**src/rtl/uart_rx_axis_packetizer.sv**
```systemverilog
// UART byte strobes -> FIFO -> AXI4-Stream master; packet mode (tlast on idle) under UART_AXIS_TLAST_EN.
// One-cycle push-to-head latency; upstream cannot stall, so full-FIFO bytes are dropped and flagged.
module uart_rx_axis_packetizer #(
    parameter int DATA_BITS    = 8,
    parameter int FIFO_DEPTH   = 16,
    parameter int IDLE_TIMEOUT = 1000
) (
    input  logic                          clk,
    input  logic                          rst,
    input  logic [DATA_BITS-1:0]          rx_data,
    input  logic                          rx_valid,
    output logic [DATA_BITS-1:0]          m_axis_tdata,
    output logic                          m_axis_tvalid,
    input  logic                          m_axis_tready,
    output logic                          m_axis_tlast,
    output logic [$clog2(FIFO_DEPTH):0]   fifo_count,
    output logic                          overflow,
    input  logic                          overflow_clr
);

    localparam int AW = $clog2(FIFO_DEPTH);
    localparam int CW = AW + 1;
    localparam logic [CW-1:0] FULL_CNT = CW'(FIFO_DEPTH);

    logic [DATA_BITS-1:0] mem [FIFO_DEPTH];
    logic [AW-1:0]        wr_ptr;
    logic [AW-1:0]        rd_ptr;
    logic [CW-1:0]        count;
    logic                 count_nz;
    logic                 pop;
    logic                 push;
    logic                 drop;
    logic                 overflow_q;

    assign count_nz = (count != '0);
    assign pop      = m_axis_tvalid & m_axis_tready;
    assign push     = rx_valid & ((count != FULL_CNT) | pop);
    assign drop     = rx_valid & (count == FULL_CNT) & ~pop;

    always_ff @(posedge clk) begin
        if (push) begin
            mem[wr_ptr] <= rx_data;
        end
    end

    always_ff @(posedge clk or posedge rst) begin
        if (rst) begin
            wr_ptr <= '0;
            rd_ptr <= '0;
            count  <= '0;
        end else begin
            if (push) begin
                wr_ptr <= wr_ptr + AW'(1);
            end
            if (pop) begin
                rd_ptr <= rd_ptr + AW'(1);
            end
            case ({push, pop})
                2'b10:   count <= count + CW'(1);
                2'b01:   count <= count - CW'(1);
                default: count <= count;
            endcase
        end
    end

    // A drop in the same cycle as a clear keeps the flag set.
    always_ff @(posedge clk or posedge rst) begin
        if (rst) begin
            overflow_q <= 1'b0;
        end else if (drop) begin
            overflow_q <= 1'b1;
        end else if (overflow_clr) begin
            overflow_q <= 1'b0;
        end
    end

    assign overflow     = overflow_q;
    assign fifo_count   = count;
    assign m_axis_tdata = count_nz ? mem[rd_ptr] : '0;

`ifdef UART_AXIS_TLAST_EN
    localparam int IW = $clog2(IDLE_TIMEOUT + 1);
    localparam logic [IW-1:0] IDLE_MAX = IW'(IDLE_TIMEOUT);
    localparam logic [IW-1:0] IDLE_PRE = IW'(IDLE_TIMEOUT - 1);

    logic [IW-1:0]         idle_cnt;
    logic [FIFO_DEPTH-1:0] last_flag;
    logic [AW-1:0]         newest_ptr;
    logic                  mark;
    logic                  head_last;

    assign newest_ptr = wr_ptr - AW'(1);
    // No rx_valid in a marking cycle, so marking never collides with a push.
    assign mark       = ~rx_valid & (idle_cnt == IDLE_PRE) & count_nz;
    assign head_last  = last_flag[rd_ptr];

    always_ff @(posedge clk or posedge rst) begin
        if (rst) begin
            idle_cnt <= '0;
        end else if (rx_valid) begin
            idle_cnt <= '0;
        end else if (idle_cnt != IDLE_MAX) begin
            idle_cnt <= idle_cnt + IW'(1);
        end
    end

    always_ff @(posedge clk or posedge rst) begin
        if (rst) begin
            last_flag <= '0;
        end else begin
            if (push) begin
                last_flag[wr_ptr] <= 1'b0;
            end
            if (mark) begin
                last_flag[newest_ptr] <= 1'b1;
            end
        end
    end

    // A lone newest byte waits until it is either closed or followed.
    assign m_axis_tvalid = (count >= CW'(2)) | ((count == CW'(1)) & head_last);
    assign m_axis_tlast  = count_nz & head_last;
`else
    assign m_axis_tvalid = count_nz;
    assign m_axis_tlast  = 1'b0;
`endif

endmodule
```
**config.mk**
```make
export PLATFORM = ihp-sg13g2
export DESIGN_NAME = uart_rx_axis_packetizer
export DESIGN_NICKNAME = d
export VERILOG_FILES = /design/src/rtl/uart_rx_axis_packetizer.sv
export SDC_FILE = /design/constraint.sdc
export NUM_CORES = 1
export LEC_CHECK = 0
export BUFFER_PORTS_ARGS = -buffer_cell sg13g2_buf_4
export CAP_MARGIN = 40
export CORE_MARGIN = 20
export CORE_UTILIZATION = 30
export DETAILED_ROUTE_END_ITERATION = 8
export PLACE_DENSITY = 0.53
export RECOVER_POWER = 100
export SETUP_SLACK_MARGIN = 0.05
export SLEW_MARGIN = 30
export SYNTH_ARGS = -nofsm -noshare
export SYNTH_HDL_FRONTEND = slang
export SYNTH_SLANG_ARGS = --single-unit
export TNS_END_PERCENT = 1
```
**constraint.sdc**
```tcl
create_clock -name clk -period 1.5 [get_ports clk]
set_clock_uncertainty 0.1 [all_clocks]
set_input_delay 0.075 -clock clk [delete_from_list [all_inputs] [get_ports clk]]
set_output_delay 0.075 -clock clk [all_outputs]
set_load 0.05 [all_outputs]
```
==> results of run 1 <==
-- metal layers --
| layer | GRT usage, % | vias up | wire, µm |
|---|---|---|---|
| Metal3 | 8.63 | 26 | 10200 |
| Metal1 | - | 2252 | - |
| Metal5 | 0 | - | 0 |
| Metal4 | 0 | 0 | 270 |
| Metal2 | 12.8 | 1896 | 12100 |
-- area by class of cell --
class,count,area (µm²)
flip-flops and latches,142,6960
clock inverters,14,76.2
inverters,5,27.2
tie cells,129,936
fillers,2481,25100
repair buffers,114,1360
clock buffers,49,1500
multi-input cells,283,4870
-- flip-flops by register name (all words and copies together), names as in the netlist --
name        count
fifo_count      5
mem           128
rd_ptr          4
overflow        1
wr_ptr          4
-- cell families (layout without fill, tap and decap cells) --
family	Yosys count	count (layout)	share of synthesized area [%]
AOI/OAI and AO/OA	37	37	2.81
DFF	142	142	55.6
muxes	169	169	29.8
buffers and inverters	60	182	5.68
xor gates and xnor gates	9	9	1.04
other	2	129	0.116
and+or+nand+nor	68	68	4.96
-- worst max-delay path by stage --
stage	slack, ns	start	to	cells past startpoint
global route	-0.24	rd_ptr[1]	m_axis_tdata[1]	6
CTS	-0.19	rd_ptr[1]	m_axis_tdata[1]	6
finish	-0.13	rd_ptr[1]	m_axis_tdata[2]	7
global placement	0.12	rd_ptr[1]	m_axis_tdata[2]	7
floorplan	0.09	fifo_count[1]	m_axis_tdata[6]	7
detailed placement	0.06	wr_ptr[1]	mem[11][5]	4
-- critical path, cell delays in order (launching register included) --
cell and delay [ns]:
dfrbpq_2 0.22, buf_8 0.10, buf_8 0.07, mux4_1 0.21
mux2_1 0.12, o21ai_1 0.17, a21oi_2 0.08, buf_8 0.12
-- stage by stage --
step           setup WS [ns]  instances  TNS [ns]  power [mW]  hold WS (ns)
6_report              -0.134        736    -0.859        18.6         0.199
5_1_grt               -0.238        736     -2.09        19.4         0.183
4_1_cts               -0.194        736     -1.33        18.8         0.177
3_5_place_dp          0.0551        654         0        13.8         0.185
3_3_place_gp           0.123        654         0        13.7         0.180
2_1_floorplan         0.0855        614         0        12.4         0.124
-- cells in the final DEF (no fill, tap or decap), types with 5 or more instances in the layout --
cell / Yosys / final
buf_1: 15 / 47
a21oi_1: 12 / 5
tiehi: 1 / 128
dlygate4sd3_1: 0 / 12
o21ai_1: 19 / 19
inv_1: 5 / 19
nor2b_1: 5 / 5
buf_16: 0 / 18
nor2_1: 9 / 7
nor3_1: 5 / 5
nand2b_1: 12 / 12
a21oi_2: 1 / 8
nand2_1: 15 / 15
mux4_1: 32 / 32
mux2_2: 16 / 16
buf_8: 6 / 44
xnor2_1: 9 / 9
dfrbpq_1: 142 / 141
buf_2: 11 / 26
nand3_1: 6 / 6
mux2_1: 121 / 121
buf_4: 23 / 15
-- report_power, final --
part / internal, mW / switching (mW) / total, mW
registers: 7.69 / 0.660 / 8.35
logic: 3.30 / 2.41 / 5.71
clock network: 3.19 / 1.36 / 4.55
-- repair_timing --
action                                  CTS  global route
hold buffers                             12             0
endpoints found under the hold margin    90             0
setup buffers                             7             0
pin swaps                                 3             3
resized for setup                        25             7
endpoints found under the setup margin   10            42
==> reports/metrics.cfg, run 1 <==
[worst_setup_path]
required_ns = 1.32
critPathKind = reg -> out
arrival_ns = 1.46
ff2ff_setup_slack_ns = 0.05
r2r_end = mem[4][5]
critPathLaunchType = flip-flop
worst_r2r_startpoint = fifo_count[0]
crit_fanout = 4
worstRegToRegCells = 6
setup.worst_path.end_class = output port

[synthesis]
synth_seq_cells = 142
synth-main-ff-cell = dfrbpq_1
synth_area_leaders = dfrbpq_1 (56%), mux2_1 (18%), mux4_1 (9.7%)
synth_common_cells = dfrbpq_1 (142), mux2_1 (121), mux4_1 (32)
synth_top_area_cell = dfrbpq_1
yosysWarningCount = 1
synth_top_area_share_pct = 55.6
yosysMostFrequentCell = dfrbpq_1
synth_area_per_cell_um2 = 25.7
synthCells = 487
ys_seq_area_share_pct = 55.6
ys_types = 33
synth.cell_area_um2 = 12500

[timing]
slew_headroom_pct = 86.6
drv_fanout = 1
min_period_over_period_pct = 109
period_needed_ns = 1.63
clock.fmax_mhz = 612
worstMarginPinSlew_ns = 0.335
fin_ws_ns = -0.134
hold_violations = 0
setup_viol = 9
maxSlewViolCount = 0
rsz0062_at_grt = true

[cts]
clk_latency_ns = 0.37
ctsHtreeMaxLevel = 5
cts-root-buf = buf_8
cts_tree = built
clk_pin_slew_worst_paths_ns = 0.03
clock_sinks = 142
clock_path_buffers = 3
numCtsBuffers = 49

[die]
fp.coreArea_um2 = 40900
taps = 0
io_pins = 29
die_height_um = 244
start_util_pct = 30.6
fp.dieW_um = 244
dieArea_um2 = 59700
placementRows = 53

[worst_hold_path]
hp-class = in -> reg
hp-start = rx_data[7]
hold_end = mem[2][7]
hold_path_depth = 3

[status]
violations = max-fanout violations, negative setup slack
status = complete, but fails checks

[routing]
drt-initial-drc-count = 111
viasPerCell = 5.67
ant_nets = 0
first_pass_iters = 4
drc = 0
vias = 4174
wl_mm = 22.6
wire_per_inst_um = 30.7

[pwr]
irDropWorstVdd_mv = 23.9
p_per_area_nw_per_um2 = 1180
power_leakage_nw = 1680

[layout]
final_cell_area_um2 = 15700
drive_gt1_share_pct = 18.2
fin_util_pct = 38.5
antennaDiodeCount = 0
syn_to_final_growth_pct = 25.6
nets = 737

[job]
cap_viol_max_count = 0

[placed_design]
placed_area_um2 = 13800
place_congestion = 0.465
io_buffers = 27
hpwl_mm = 15.9

[global_routing]
overflow = 0
antenna_found_initial = 0
grt_max_degree = 17
grt_pass1_vias = 4744
grt_use_total_pct = 5.26
grt_pass1_wl_mm = 34.7

No activity file was read; power rests on OpenSTA's default activity.
==> inputs of run 2 (changes only) <==
--- a/config.mk
+++ b/config.mk
@@ -8,9 +8,9 @@
 export BUFFER_PORTS_ARGS = -buffer_cell sg13g2_buf_4
 export CAP_MARGIN = 40
 export CORE_MARGIN = 20
-export CORE_UTILIZATION = 30
+export CORE_UTILIZATION = 54
 export DETAILED_ROUTE_END_ITERATION = 8
-export PLACE_DENSITY = 0.53
+export PLACE_DENSITY = 0.81
 export RECOVER_POWER = 100
 export SETUP_SLACK_MARGIN = 0.05
 export SLEW_MARGIN = 30
==> run 2 against run 1 <==
- the flow still finishes with violations (max-fanout violations, negative setup slack)
- critical path depth did not move
- utilization rose by 32 points
- combinational power rose by 2%
- non-clock buffer count fell by 1
- sequential power rose by 1%
- count of clock-buffer cells in the layout did not move
- maximum frequency rose by 1.0%
- wire length fell by 1.9%
- die area fell by 38%
- worst hold slack improved by 0.0035 ns
- global-route usage rose by 3.0 points
- flip-flop and latch count did not move
==> reports/metrics.cfg, run 2 (same netlist as run 1, synthesis figures left out) <==
[status]
status = complete, but fails checks
violations = max-fanout violations, negative setup slack

[worst_setup_path]
required_ns = 1.32  ; about the same
worstRegToRegCells = 6  ; unchanged
path_common_cell = buf_8
worstSetupEndpoint = m_axis_tdata[0]
critPathMaxStageDelay_ns = 0.31  ; +0.09 ns
arrival_ns = 1.44  ; -0.02 ns
cp_slowest_cell = or4_2
critPathKind = reg -> out
crit_chain = buf_8 -> or2_1 -> or4_2 -> buf_8 -> o21ai_1 -> a21oi_2 -> buf_8
setup.worst_path.end_class = output port
ff2ff_setup_slack_ns = -0.03  ; -0.08 ns
r2r_end = overflow
critPathLaunchType = flip-flop
worst_r2r_startpoint = fifo_count[2]
crit_start = fifo_count[1]
crit_fanout = 8  ; +4

[placed_design]
placed_area_um2 = 13700  ; -0.35%
pre_cts_slack_ns = 0.0550  ; -0.0000925 ns
io_buffers = 27  ; unchanged
dp_cells = 644  ; -1.5%
hpwl_mm = 14.8  ; -7.0%
place_congestion = 0.487  ; +4.8%

[layout]
largest_register_ff_count = 128  ; unchanged
syn_to_final_growth_pct = 26.5
final_cell_mix = dfrbpq_1 (138), tiehi (128), mux2_1 (121)
antennaDiodeCount = 0  ; unchanged
nets = 736  ; -0.14%
drive_gt1_share_pct = 18.4  ; +0.16 points
final_cell_area_um2 = 15800  ; +0.67%
final_common_cell = dfrbpq_1
fin_util_pct = 70.8  ; +32 points
final_cell_count_no_fill = 735  ; -0.14%
regMostFlops = mem

[timing]
setup_viol = 17  ; +8
fin_ws_ns = -0.118  ; +0.0162 ns
period_needed_ns = 1.62  ; -0.0162 ns
slew_headroom_pct = 88.7  ; +2.1 points
worstMarginPinSlew_ns = 0.283  ; -0.0522 ns
hold_violations = 0  ; unchanged
min_period_over_period_pct = 108  ; -1.1 points
rsz0062_at_grt = true
drv_fanout = 1  ; unchanged
maxSlewViolCount = 0  ; unchanged
clock.fmax_mhz = 618  ; +1.0%

[cts]
clock_path_buffers = 3  ; unchanged
clk_latency_ns = 0.37  ; about the same
cts-root-buf = buf_8
cts_tree = built
ctsHtreeMaxLevel = 5  ; unchanged
numCtsBuffers = 49  ; unchanged
clk_pin_slew_worst_paths_ns = 0.02  ; about the same
clock_sinks = 142  ; unchanged

[routing]
ant_nets = 0  ; unchanged
wl_mm = 22.1  ; -1.9%
wire_per_inst_um = 30.1  ; -1.8%
vias = 4391  ; +5.2%
drt-initial-drc-count = 251  ; +130%
wl_metal4_um = 293  ; +8.5%
wl_metal2_mm = 12.3  ; +1.8%
first_pass_iters = 4  ; unchanged
viasPerCell = 5.97  ; +5.3%
drc = 0  ; unchanged
dr_wl_metal3_mm = 9.51  ; -6.9%

[die]
placementRows = 39  ; -26%
io_pins = 29  ; unchanged
dieArea_um2 = 37000  ; -38%
fp.coreArea_um2 = 22400  ; -45%
die_height_um = 192  ; -21%
taps = 0  ; unchanged
start_util_pct = 56.0  ; +25 points
fp.dieW_um = 192  ; -21%

[pwr]
p_per_area_nw_per_um2 = 1190  ; +0.85%
irDropWorstVdd_mv = 12.3  ; -49%
power_leakage_nw = 559  ; -67%

[global_routing]
overflow = 0  ; unchanged
grt_max_degree = 17  ; unchanged
grt_pass1_vias = 4657  ; -1.8%
grt_use_total_pct = 8.26  ; +3.0 points
grt_pass1_wl_mm = 34.4  ; -0.93%
antenna_found_initial = 0  ; unchanged

[job]
cap_viol_max_count = 0  ; unchanged

[worst_hold_path]
hp-class = in -> reg

run 2: how the worst min path moves through the flow:
stage                 start         to  depth (start not counted)
6_report         rx_data[2]  mem[5][2]                          3
3_5_place_dp     rx_data[7]  mem[7][7]                          2
2_1_floorplan  overflow_clr   overflow                          3
4_1_cts          rx_data[2]  mem[5][2]                          3
5_1_grt          rx_data[2]  mem[5][2]                          3
3_3_place_gp     rx_data[2]  mem[5][2]                          2
run 2: metal layers:
metal | GRT usage [%] | part of all wire, %
Metal3 | 12.9 | 43
Metal2 | 21.0 | 56
Metal5 | 0 | 0.11
Metal4 | 0.0244 | 1.3
run 2: where the power goes:
part | switching [mW] | internal (mW)
registers | 0.770 | 7.70
logic | 2.46 | 3.40
clock network | 1.38 | 3.19
run 2: cell type report:
class                   count  area (µm²)
clock buffers              49        1500
clock inverters            14        76.2
fillers                   858        6530
inverters                   5        27.2
multi-input cells         283        4880
flip-flops and latches    142        6960
tie cells                 129         936
repair buffers            113        1450
run 2: critical path, delay by kind of cell, from the launching register on:
kind                   cells  cell delay (ns)
DFF                        1             0.19
buffers and inverters      3             0.32
and+or+nand+nor            2             0.44
AOI/OAI and AO/OA          2             0.13
run 2: repair_timing:
action | CTS | global route
resized for setup | 19 | 16
endpoints found under the setup margin | 9 | 73
hold endpoints to repair | 81 | 0
hold buffers | 13 | 0
pin swaps | 0 | 2
setup buffers | 2 | 13
run 2: metrics by stage:
stage	hold slack, ns	power, mW	TNS (ns)
after floorplan	0.124	12.4	0
after global placement	0.184	13.6	0
after detailed placement	0.184	13.8	0
after CTS	0.176	18.7	-1.25
after global routing	0.198	19.6	-9.77
final	0.203	18.9	-0.917
==> inputs of run 3 (changes only) <==
--- a/config.mk
+++ b/config.mk
@@ -10,6 +10,7 @@
 export CORE_MARGIN = 20
 export CORE_UTILIZATION = 54
 export DETAILED_ROUTE_END_ITERATION = 8
+export HOLD_SLACK_MARGIN = 0.02
 export PLACE_DENSITY = 0.81
 export RECOVER_POWER = 100
 export SETUP_SLACK_MARGIN = 0.05
==> constraint.sdc (replaced) <==
create_clock -name clk -period 1.9 [get_ports clk]
set_clock_uncertainty 0.1 [all_clocks]
set_input_delay 0.095 -clock clk [delete_from_list [all_inputs] [get_ports clk]]
set_output_delay 0.095 -clock clk [all_outputs]
set_load 0.05 [all_outputs]
==> run 3 against run 2 <==
- the run ends with max-fanout violations unresolved
- worst hold slack better by 0.0055 ns
- sequential share of layout area is 1.6 points higher
- worst setup slack better by 0.24 ns
- sequential power is 21% lower
- clock power is 22% lower
- register-to-register slack better by 0.30 ns
- utilization is 2.6 points lower
- combinational power is 31% lower
- non-clock buffer count is 29 lower
- critical endpoint is now m_axis_tdata[4]
==> reports/metrics.cfg, run 3 (same netlist as run 1, synthesis figures left out) <==
[status]
status = complete, but fails checks
violations = max-fanout violations

[global_routing]
grt_max_degree = 17  ; unchanged
grt_pass1_vias = 4691  ; +0.73%
grt_use_total_pct = 7.80  ; -0.46 points
antenna_found_initial = 0  ; unchanged
grt_pass1_wl_mm = 32.2  ; -6.3%
overflow = 0  ; unchanged

[routing]
first_pass_iters = 7  ; +3
wl_mm = 20.9  ; -5.5%
ant_nets = 0  ; unchanged
drt-initial-drc-count = 229  ; -8.8%
drc = 0  ; unchanged
dr_wl_metal3_mm = 9.15  ; -3.8%
wl_metal2_mm = 11.2  ; -9.3%
wire_per_inst_um = 29.6  ; -1.6%
viasPerCell = 6.02  ; +0.84%
wl_metal4_um = 595  ; +100%
vias = 4253  ; -3.1%

[cts]
ctsHtreeMaxLevel = 5  ; unchanged
clk_pin_slew_worst_paths_ns = 0.02  ; about the same
clk_latency_ns = 0.37  ; about the same
clock_sinks = 142  ; unchanged
numCtsBuffers = 49  ; unchanged
cts_tree = built
clock_path_buffers = 3  ; unchanged
cts-root-buf = buf_8

[worst_setup_path]
required_ns = 1.70  ; +0.38 ns
critPathMaxStageDelay_ns = 0.25  ; -0.06 ns
cp_slowest_cell = dfrbpq_2
crit_chain = buf_8 -> buf_4 -> mux4_1 -> mux2_1 -> o21ai_1 -> a21oi_1 -> buf_4
arrival_ns = 1.59  ; +0.15 ns
critPathKind = reg -> out
crit_fanout = 8  ; unchanged
path_common_cell = buf_4
setup.worst_path.end_class = output port
critPathLaunchType = flip-flop

[timing]
period_needed_ns = 1.78
rsz0062_at_grt = true
worstMarginPinSlew_ns = 0.783  ; +0.500 ns
drv_fanout = 1  ; unchanged
clock.fmax_mhz = 562
maxSlewViolCount = 0  ; unchanged
hold_violations = 0  ; unchanged
setup_tns_ns = 0  ; +0.917 ns
setup_viol = 0  ; -17
min_period_over_period_pct = 93.7
slew_headroom_pct = 68.8  ; -20 points

[pwr]
p_seq_share_pct = 46.6  ; +1.8 points
switching_share_pct = 23.9  ; -0.53 points
clock_power_share_pct = 25.1  ; +0.9 points
power.total_mw = 14.3  ; -24%
irDropWorstVdd_mv = 11.4  ; -6.8%
p_int_mw = 10.9  ; -24%
p_per_area_nw_per_um2 = 936  ; -22%
power_leakage_nw = 577  ; +3.2%
comb_power_share_pct = 28.3  ; -2.7 points
p_switching_mw = 3.41  ; -26%

[worst_hold_path]
hp-class = in -> reg

[placed_design]
place_congestion = 0.459  ; -5.9%
hpwl_mm = 14.7  ; -0.93%
io_buffers = 27  ; unchanged

[layout]
antennaDiodeCount = 0  ; unchanged
regMostFlops = mem
largest_register_ff_count = 128  ; unchanged
nets = 707  ; -3.9%
drive_gt1_share_pct = 13.7  ; -4.6 points
final_common_cell = dfrbpq_1
fill_cells = 924  ; +7.7%
final_cell_mix = dfrbpq_1 (141), tiehi (128), mux2_1 (121)
syn_to_final_growth_pct = 21.8

[die]
placementRows = 39  ; unchanged
dieArea_um2 = 37000  ; unchanged
io_pins = 29  ; unchanged
die_height_um = 192  ; unchanged
start_util_pct = 56.0  ; unchanged
taps = 0  ; unchanged
fp.dieW_um = 192  ; unchanged
fp.coreArea_um2 = 22400  ; unchanged

[job]
cap_viol_max_count = 0  ; unchanged

## run 3: cell types whose count changed in the layout (fill, tap and decap cells not counted), moves of 3 or more
cell,before,now
buf_8,47,36
a21oi_1,4,13
a21oi_2,9,0
buf_2,15,6
buf_1,49,43
buf_16,19,16
dfrbpq_1,138,141
dfrbpq_2,4,1
## run 3: layer usage
metal / track usage [%] / part of all wire, %
Metal2: 19.2 / 53
Metal3: 12.6 / 44
Metal4: 0.110 / 2.8
Metal5: 0 / 0.086
## run 3: worst paths after layout
| check | cells after the start | end | startpoint | slack (ns) |
|---|---|---|---|---|
| worst max-delay path | 7 | m_axis_tdata[4] | rd_ptr[1] | 0.12 |
| max in group asynchronous | 4 | rd_ptr[0] | rst | 0.90 |
| min in group asynchronous | 3 | fifo_count[1] | rst | 0.49 |
| worst min-delay path | 3 | mem[8][0] | rx_data[0] | 0.21 |
| worst min register to register | 1 | mem[6][2] | mem[6][2] | 0.21 |
| worst max register to register | 4 | mem[9][6] | wr_ptr[0] | 0.27 |
## run 3: area by class of cell
cell class,count,area (µm²),area share [%]
flip-flops and latches,142,6960,45.6
tie cells,129,936,6.14
clock buffers,49,1500,9.86
clock inverters,14,76.2,0.500
multi-input cells,283,4830,31.7
repair buffers,84,924,6.05
inverters,5,27.2,0.178
## run 3: power groups by stage
stage	Sequential, mW	Combinational, mW	Clock (mW)
final	6.66	4.03	3.58
after global routing	6.77	4.30	3.74
after global placement	6.61	3.99	0
after detailed placement	6.68	4.05	0
after floorplan	6.49	3.24	0
after CTS	6.66	4.11	3.60
## run 3: what timing repair did
item / 4_1_cts / 5_1_grt
hold buffers: 12 / 0
endpoints found under the hold margin: 76 / 0
setup buffers: 0 / 0
endpoints found under the setup margin: 3 / 7
resized for setup: 1 / 3
pin swaps: 0 / 0
## run 3: through the flow
step                instance area (µm²)  worst slack [ns]  hold WS (ns)  util (%)  cells
finish                            15300             0.120         0.208      68.2    706
global route                      15300            0.0241         0.178      68.2    706
CTS                               15300            0.0718         0.190      68.5    706
detailed placement                13500             0.295         0.196      60.5    631
global placement                  13500             0.304         0.194      60.5    631
floorplan                         13400             0.303         0.144         -    614
## run 3: critical path: cells and delay by family (launching register included)
kind / cells / cell delay [ns]
buf+inv: 3 / 0.39
mux: 2 / 0.38
flops: 1 / 0.25
compound gates: 2 / 0.21
